## src/rtl/serial_word_deserializer.sv

```systemverilog
// serial_word_deserializer
// Receives framed serial words: start bit (0), WIDTH data bits LSB-first,
// optional even-parity bit, stop bit (1). Completed words are held in an
// output register with a valid/ready handshake. Error pulses are one cycle.
// Optional feature macro: DESER_PARITY_EN adds the parity bit and check.
module serial_word_deserializer #(
  parameter int WIDTH = 8
) (
  input  logic             clk,
  input  logic             rst_n,
  input  logic             din,
  input  logic             din_valid,
  output logic [WIDTH-1:0] dout,
  output logic             dout_valid,
  input  logic             dout_ready,
  output logic             busy,
  output logic             frame_err,
  output logic             parity_err,
  output logic             overrun
);

  localparam int CW = (WIDTH > 1) ? $clog2(WIDTH) : 1;
  localparam logic [CW-1:0] LAST_BIT = CW'(WIDTH - 1);

  typedef enum logic [1:0] {
    IDLE   = 2'd0,
    DATA   = 2'd1,
    PARITY = 2'd2,
    STOP   = 2'd3
  } state_t;

  state_t           state_r;
  logic [WIDTH-1:0] shreg_r;
  logic [CW-1:0]    bit_cnt_r;
  logic [WIDTH-1:0] dout_r;
  logic             dout_valid_r;
  logic             busy_r;
  logic             frame_err_r;
  logic             overrun_r;
  logic             handshake_s;
  logic             parity_bad_s;

`ifdef DESER_PARITY_EN
  logic             pbit_r;
  logic             parity_err_r;

  // Even parity over data plus parity bit; a set result means a mismatch.
  function automatic logic even_parity_bad(input logic [WIDTH-1:0] data,
                                           input logic pbit);
    even_parity_bad = (^data) ^ pbit;
  endfunction

  // Parity verdict for the word currently in the shift register.
  always_comb begin
    parity_bad_s = even_parity_bad(shreg_r, pbit_r);
  end

  assign parity_err = parity_err_r;
`else
  // Without the parity bit every well-framed word counts as good.
  always_comb begin
    parity_bad_s = 1'b0;
  end

  assign parity_err = 1'b0;
`endif

  // Output handshake completes only while a word is actually held.
  always_comb begin
    handshake_s = dout_valid_r & dout_ready;
  end

  // Frame FSM, shift register, output register and error pulses.
  always_ff @(posedge clk or negedge rst_n) begin
    if (!rst_n) begin
      state_r      <= IDLE;
      shreg_r      <= '0;
      bit_cnt_r    <= '0;
      dout_r       <= '0;
      dout_valid_r <= 1'b0;
      busy_r       <= 1'b0;
      frame_err_r  <= 1'b0;
      overrun_r    <= 1'b0;
`ifdef DESER_PARITY_EN
      pbit_r       <= 1'b0;
      parity_err_r <= 1'b0;
`endif
    end else begin
      frame_err_r <= 1'b0;
      overrun_r   <= 1'b0;
`ifdef DESER_PARITY_EN
      parity_err_r <= 1'b0;
`endif
      if (handshake_s) begin
        dout_valid_r <= 1'b0;
      end
      if (din_valid) begin
        case (state_r)
          IDLE: begin
            if (!din) begin
              state_r   <= DATA;
              busy_r    <= 1'b1;
              bit_cnt_r <= '0;
            end
          end
          DATA: begin
            shreg_r   <= {din, shreg_r[WIDTH-1:1]};
            bit_cnt_r <= bit_cnt_r + CW'(1);
            if (bit_cnt_r == LAST_BIT) begin
`ifdef DESER_PARITY_EN
              state_r <= PARITY;
`else
              state_r <= STOP;
`endif
            end
          end
`ifdef DESER_PARITY_EN
          PARITY: begin
            pbit_r  <= din;
            state_r <= STOP;
          end
`endif
          STOP: begin
            state_r <= IDLE;
            busy_r  <= 1'b0;
            if (!din) begin
              frame_err_r <= 1'b1;
            end else if (parity_bad_s) begin
`ifdef DESER_PARITY_EN
              parity_err_r <= 1'b1;
`endif
            end else if (!dout_valid_r || handshake_s) begin
              dout_r       <= shreg_r;
              dout_valid_r <= 1'b1;
            end else begin
              overrun_r <= 1'b1;
            end
          end
          default: begin
            state_r <= IDLE;
            busy_r  <= 1'b0;
          end
        endcase
      end
    end
  end

  assign dout       = dout_r;
  assign dout_valid = dout_valid_r;
  assign busy       = busy_r;
  assign frame_err  = frame_err_r;
  assign overrun    = overrun_r;

endmodule

```

## config.mk

```make
export PLATFORM = ihp-sg13g2
export DESIGN_NAME = serial_word_deserializer
export DESIGN_NICKNAME = d
export VERILOG_FILES = /design/src/rtl/serial_word_deserializer.sv
export SDC_FILE = /design/constraint.sdc
export NUM_CORES = 1
export LEC_CHECK = 0
export BUFFER_PORTS_ARGS = -buffer_cell sg13g2_buf_1
export CORE_AREA = 20 20 83 86
export CTS_CLUSTER_DIAMETER = 30
export DETAILED_ROUTE_END_ITERATION = 8
export DIE_AREA = 0 0 103 106
export PLACE_DENSITY = 0.71
export SLEW_MARGIN = 15
export SYNTH_ARGS = -nofsm -noshare
export SYNTH_HDL_FRONTEND = slang
export SYNTH_SLANG_ARGS = --single-unit
```

## constraint.sdc

```tcl
create_clock -name clk -period 1.1 [get_ports clk]
set_input_delay 0.11 -clock clk [delete_from_list [all_inputs] [get_ports clk]]
set_output_delay 0.11 -clock clk [all_outputs]
set_load 0.03 [all_outputs]
```

; ---- Word-level counts from Yosys, hierarchy flattened
; Index checks and enable logic that the tools add are counted.
[word_totals]
elab_cells = 44
output_inout_bits = 13
register_bits = 25
inputBits = 5
[classes]
mux = 19
reduce_logical = 9
n_eq_ne = 5
n_bitwise = 2
addsub = 1
[op_table]
columns = operator, n
row1 = $mux W1, 13
row2 = $reduce_and A3 Y1, 3
row3 = $pmux W3 S2, 1
row4 = $mux W2, 2
row5 = $ne A2 B2 Y1 const B, 2
row6 = $pmux W2 S2, 1
row7 = $reduce_and A4 Y1, 1
row8 = $add A3 B1 Y3 const B, 1
row9 = $eq A3 B3 Y1 const B, 1
row10 = $mux W3, 1
row11 = $eq A2 B1 Y1 const B, 1
row12 = $eq A2 B2 Y1 const B, 1
row13 = $logic_not A2 Y1, 1
row14 = $pmux W1 S2, 1
row15 = $reduce_and A2 Y1, 1
row16 = $reduce_bool A2 Y1, 1
row17 = $and A1 B1 Y1, 1
row18 = $logic_not A1 Y1, 1
row19 = $logic_or A1 B1 Y1, 1
row20 = $not A1 Y1, 1

; ---- Logic depth before layout (Yosys ltp)
; Gate-level depths: netlist (run 1).
[logic_depth]
ltp_word = 6
mapped_depth = 4
mapped_depth_nobuf = 3

; ---- Least setup slack after synthesis (run 1)
; Ideal clock, no wire load.
[synth_timing]
path_type = reg-to-reg
startpoint = register state_r[0]
endpoint = register dout_r[0] (netlist: dout[0])
slack_ns = 0.257
arrival_ns = 0.720
setup_ns = 0.122
path_buffers = 1
required_ns = 0.978
synth_period_minus_slack_ns = 0.843
stages_incl_launch_ff = 5
path_cell_list = dfrbpq_1 > nand4_1 > nor2b_2 > buf_8 > mux2_1
[synth_between]
elab_chain_len = 2
[synth_rtl]
columns = item, line_no
row1 = "start, declared", 32  ; state_t state_r;
row2 = "start signal, assigned", 76  ; state_r <= IDLE;
row3 = "start signal, assigned", 101  ; state_r <= DATA;
row4 = "start signal, assigned", 113  ; state_r <= STOP;
row5 = $eq A2 B2 Y1, 98  ; case (state_r)
row6 = $reduce_and A4 Y1 (no source line), --
row7 = "end signal, assigned", 133  ; dout_r <= shreg_r;
row8 = "end, declared", 35  ; logic [WIDTH-1:0] dout_r;
; No other way between the ends.
; A chain may end at the register's enable or synchronous reset.

; ---- Final worst setup path (run 1)
; Ends and elaborated chain as after synthesis.

==> summary.txt, run 1 <==
status - completed
diode count - 0
final wirelength - 2.62 mm
fin util - 54.6%
Critical Path, Cell by Cell - nand4_1 -> nor2b_2 -> buf_2 -> mux2_1
Initial Util - 49.0%
root buf cell - buf_2
H-tree depth - 2
setup TNS - 0 ns
Power per Cell Area - 1410 nW/um^2
total power - 2.90 mW
Rel. slew slack - 91.3%
Synth Warn # - 1
die area - 10900 um^2
Required @ worst endpoint - 1.19 ns
Post-CTS Setup Inserts - 0
Metal2 Wirelength - 1.47 mm
Peak VDD IR - 10.6 mV
critical path's top delay family - simple AND/OR/NAND/NOR gates
Seq/Total Area, Yosys - 66.2%
Worst Reg-to-Reg Cells - 4
DRC - 0
r2r endpoint - dout[0]
WP buf/inv - 1
CP Launch Type - register
Tcrit/Tclk final - 89.9%
Setup Skew - 0.00351 ns
worst r2r src - state_r[0]
hold path endpoint - dout_valid
# Taps - 0
CTS Buf Count - 5
via density per instance - 5.85
total number of vias - 626
hpwl dp - 1.95 mm
Switch Pwr - 0.707 mW
first-pass GRT wire length - 4.30 mm
DR pass1 iterations - 3
synth-to-layout area growth - 11.5%
Syn Nets - 81
max_cap viols - 0
Hold Crit Start - dout_ready
final slew viol count - 0
WL Metal4 - 0 um
vias in the first global route - 672
fin crit period - 0.989 ns
critical path peak fanout - 8
FF-to-FF setup slack - 0.11 ns
Syn Std Cell Area - 1850 um^2
Filler Cells Inserted - 206
Pint - 2.19 mW
# IOs - 18
#FFs+latches synth - 25
Tot GR Track Use - 3.81%
Synth Area per Inst - 24.3 um^2
routed len/inst - 24.5 um
Hold Path Stages - 3
clock edge transition at the registers on the reported setup and hold paths - 0.07 ns
DR WL Metal3 - 1.16 mm
CP max stage cell - dfrbpq_1
Fin. Hold Viols - 0
switching share of power - 24.4%
GR Overflow Total - 0
# hold bufs at CTS - 0
initial antenna violation count - 0
share of layout cells above drive strength 1 - 6.54%
Setup crit end kind - register
# nets final - 111
row cnt - 16
largest net degree at the start of global routing - 9
Hold Path Class - in -> reg
Worst Path Arrival - 1.08 ns
Mapped Cells - 76
die width - 103 um
CTS Sinks - 25
power share of the sequential group - 66.6%
CTS Buffer Depth - 2
clock group share of total power - 9.7%
drt first-iter violations - 45
pins over their fanout limit - 0
CTS resizes - 0
Post-DRT Antenna Nets - 0
fmax - 1.01 GHz
RSZ-0062 raised after global routing - no
Port-buffer cells - 16
Distinct cells, synth - 19
worst-skew pair later-pin latency - 0.20 ns
worst slew pin tran - 0.219 ns
core area - 3770 um^2
CP Class - reg -> reg
leakage dissipation - 117 nW
CTS tree - built
combinational share of power - 23.7%
setup violators final - 0
Final GP Congestion - 0.488
Hold WS - 0.111 ns
max incr delay on CP - 0.26 ns
DIE HEIGHT - 106 um
[logic make-up (layout without fill, tap and decap cells)]
logic type,count (synthesis),in the layout,synth area share [%]
DFF,25,25,66.2
and+or+nand+nor,20,20,10.3
muxes,16,16,15.7
AOI/OAI and AO/OA,10,10,4.91
buffers and inverters,4,35,2.45
other,1,1,0.393
[Yosys cell counts, drive strengths merged]
library cell / instances / area [um^2]
nand2: 2 / 14.5
inv: 1 / 5.44
nor2: 2 / 14.5
nand2b: 3 / 27.2
o21ai: 6 / 54.4
nand3b: 1 / 12.7
a21oi: 4 / 36.3
dfrbpq: 25 / 1220
and3: 1 / 12.7
buf: 3 / 39.9
or3: 1 / 12.7
tielo: 1 / 7.26
nand3: 3 / 27.2
nand4: 1 / 10.9
mux2: 16 / 290
nor2b: 6 / 58.1
[how the worst max path moves through the flow]
stage | to | start | slack, ns | cells after the start
after global placement | dout[4] | state_r[0] | 0.16 | 4
after CTS | dout[4] | state_r[0] | 0.09 | 4
after floorplan | dout[0] | state_r[0] | 0.26 | 4
after global routing | dout[0] | state_r[0] | 0.01 | 4
final | dout[0] | state_r[0] | 0.11 | 4
after detailed placement | dout[7] | state_r[0] | 0.13 | 4
[worst reg2reg max path: cells and delay by family (launching register included)]
family | cells | stage delay, ns
muxes | 1 | 0.19
DFF | 1 | 0.26
buffers and inverters | 1 | 0.15
and+or+nand+nor | 2 | 0.28
[cell usage in the layout, fill, tap and decap left out, drive strengths merged, types with 2 or more instances in the layout]
cell type / count
buf: 31
dfrbpq: 25
mux2: 16
o21ai: 6
nor2b: 6
inv: 4
a21oi: 4
nand2b: 3
nand3: 3
nor2: 2
nand2: 2
[power by group through the flow]
| stage | Sequential (mW) | Combinational (mW) | Clock, mW |
|---|---|---|---|
| finish | 1.93 | 0.687 | 0.281 |
| global route | 1.98 | 0.755 | 0.324 |
| CTS | 1.94 | 0.701 | 0.294 |
| detailed placement | 1.96 | 0.697 | 0 |
| global placement | 1.95 | 0.686 | 0 |
| floorplan | 2.06 | 0.382 | 0 |
[metrics by stage]
step	area (um^2)	setup slack, ns	std cells
finish	2060	0.111	107
global route	2060	0.0116	107
CTS	2060	0.0917	107
detailed placement	2000	0.135	99
global placement	2000	0.162	99
floorplan	1850	0.257	76
[flip-flops by register name (all words and copies together) (netlist names)]
name,count
shreg_r,8
dout_valid,1
state_r,2
overrun,1
frame_err,1
busy,1
bit_cnt_r,3
dout,8
[layer usage]
metal | up-vias | GRT usage [%] | part of all wire [%]
Metal3 | 0 | 5.76 | 44
Metal4 | 0 | 0 | 0
Metal1 | 342 | - | -
Metal5 | - | 0 | 0
Metal2 | 284 | 10.1 | 56
[cell type report]
type | count | area (um^2) | share of cell area [%]
Sequential cell | 25 | 1220 | 59.4
Tie cell | 1 | 7.26 | 0.352
Clock inverter | 3 | 16.3 | 0.792
Clock buffer | 5 | 45.4 | 2.20
Inverter | 1 | 5.44 | 0.264
Timing Repair Buffer | 26 | 191 | 9.24
Multi-Input combinational cell | 46 | 572 | 27.7
No activity file was read; power rests on OpenSTA's default activity.
==> inputs of run 2 (changes only) <==
Settings changed: CAP_MARGIN set to 20, MAX_ROUTING_LAYER set to Metal4, RECOVER_POWER set to 25.
==> summary.txt, run 2 (synthesized netlist as in run 1, its figures left out) <==
synth-to-layout area growth - 11.5% (unchanged)
Final Cell Area - 2060 um^2 (unchanged)
Rel. slew slack - 91.1% (-0.17 points)
Required @ worst endpoint - 1.19 ns (about the same)
first-pass GRT wire length - 4.30 mm (unchanged)
Initial Util - 49.0% (unchanged)
root buf cell - buf_2
FF-to-FF setup slack - 0.11 ns (about the same)
DRC - 0 (unchanged)
Fin. Hold Viols - 0 (unchanged)
# hold bufs at CTS - 0 (unchanged)
CTS resizes - 0 (unchanged)
crit path from - state_r[0]
pins over their fanout limit - 0 (unchanged)
critical path's top delay family - simple AND/OR/NAND/NOR gates
CTS Sinks - 25 (unchanged)
Hold Path Class - in -> reg
CP Depth - 4 (unchanged)
fin crit period - 0.986 ns (-0.00217 ns)
share of layout cells above drive strength 1 - 6.54% (unchanged)
GR Overflow Total - 0 (unchanged)
drt first-iter violations - 34 (-24%)
CTS tree - built
max_cap viols - 0 (unchanged)
worst r2r src - state_r[0]
# Taps - 0 (unchanged)
Critical Path, Cell by Cell - nand4_1 -> nor2b_2 -> buf_2 -> mux2_1
vias in the first global route - 675 (+0.45%)
Tcrit/Tclk final - 89.7% (-0.20 points)
max incr delay on CP - 0.26 ns (about the same)
DIE HEIGHT - 106 um (unchanged)
clock edge transition at the registers on the reported setup and hold paths - 0.07 ns (about the same)
Setup crit end kind - register
core area - 3770 um^2 (unchanged)
Power per Cell Area - 1410 nW/um^2 (about the same)
CTS Buf Count - 5 (unchanged)
CTS Buffer Depth - 2 (unchanged)
most frequent cells in the layout - dfrbpq_1 (25), buf_1 (25), mux2_1 (16)
Hold WS - 0.114 ns (+0.00211 ns)
Setup Skew - 0.00343 ns (-0.0000786 ns)
initial antenna violation count - 0 (unchanged)
worst setup path endpoint - dout[0]
pre-CTS WS - 0.135 ns (unchanged)
leakage dissipation - 117 nW (unchanged)
r2r endpoint - dout[0]
Post-DRT Antenna Nets - 0 (unchanged)
# nets final - 111 (unchanged)
die area - 10900 um^2 (unchanged)
Final Worst Setup Slack - 0.114 ns (+0.00217 ns)
CP Launch Type - register
Worst Reg-to-Reg Cells - 4 (unchanged)
via density per instance - 5.85 (unchanged)
largest net degree at the start of global routing - 9 (unchanged)
Worst Path Arrival - 1.07 ns (about the same)
final slew viol count - 0 (unchanged)
H-tree depth - 2 (unchanged)
diode count - 0 (unchanged)
CP max stage cell - dfrbpq_1
status - completed
CP Class - reg -> reg
row cnt - 16 (unchanged)
RSZ-0062 raised after global routing - no
die width - 103 um (unchanged)
DR pass1 iterations - 3 (unchanged)
Port-buffer cells - 16 (unchanged)
critical path peak fanout - 8 (unchanged)
WP buf/inv - 1 (unchanged)
Final GP Congestion - 0.601 (+23%)
routed len/inst - 24.7 um (+0.65%)
setup TNS - 0 ns (unchanged)
setup violators final - 0 (unchanged)
worst slew pin tran - 0.223 ns (+0.00428 ns)
Post-CTS Setup Inserts - 0 (unchanged)
Area after DPL - 2000 um^2 (unchanged)
total number of vias - 626 (unchanged)
Peak VDD IR - 10.6 mV (about the same)
hpwl dp - 1.95 mm (unchanged)
final wirelength - 2.64 mm (+0.65%)
# IOs - 18 (unchanged)
worst-skew pair later-pin latency - 0.20 ns (about the same)
fmax - 1.01 GHz (+0.22%)
total power - 2.90 mW (about the same)
Tot GR Track Use - 5.35% (+1.5 points)
## run 2: tightest hold or removal path, stage by stage
cell and delay, ns:
buf_1 0.05, nand2b_1 0.08, nand2_1 0.05
## run 2: how the worst min path moves through the flow
stage	startpoint	to	slack [ns]	depth (start not counted)
finish	dout_ready	dout_valid	0.11	3
CTS	dout_ready	dout_valid	0.10	3
global route	dout_ready	dout_valid	0.10	3
floorplan	din_valid	state_r[0]	0.19	1
detailed placement	busy	busy	0.28	2
global placement	busy	busy	0.27	2
## run 2: final cells by class
cell class,instances,area [um^2]
Clock inverter,3,16.3
Multi-Input combinational cell,46,572
Tie cell,1,7.26
Clock buffer,5,45.4
Timing Repair Buffer,26,191
Fill cell,206,1710
Inverter,1,5.44
Sequential cell,25,1220
## run 2: power by group
part / total, mW / internal [mW] / switching [mW]
Sequential: 1.94 / 1.76 / 0.176
Combinational: 0.686 / 0.335 / 0.351
Clock: 0.279 / 0.0995 / 0.179
Total: 2.90 / 2.19 / 0.706
## run 2: metal layers
| metal | up-vias | global-route usage (%) | routed length, um |
|---|---|---|---|
| Metal2 | 282 | 10.1 | 1450 |
| Metal1 | 341 | - | - |
| Metal3 | 3 | 5.76 | 1170 |
| Metal5 | - | - | 0 |
| Metal4 | 0 | 0 | 14 |
## run 2: stage by stage
| step | std cells | util, % |
|---|---|---|
| 3_3_place_gp | 99 | 53.0 |
| 2_1_floorplan | 76 | - |
| 4_1_cts | 107 | 54.6 |
| 6_report | 107 | 54.6 |
| 5_1_grt | 107 | 54.6 |
| 3_5_place_dp | 99 | 53.0 |
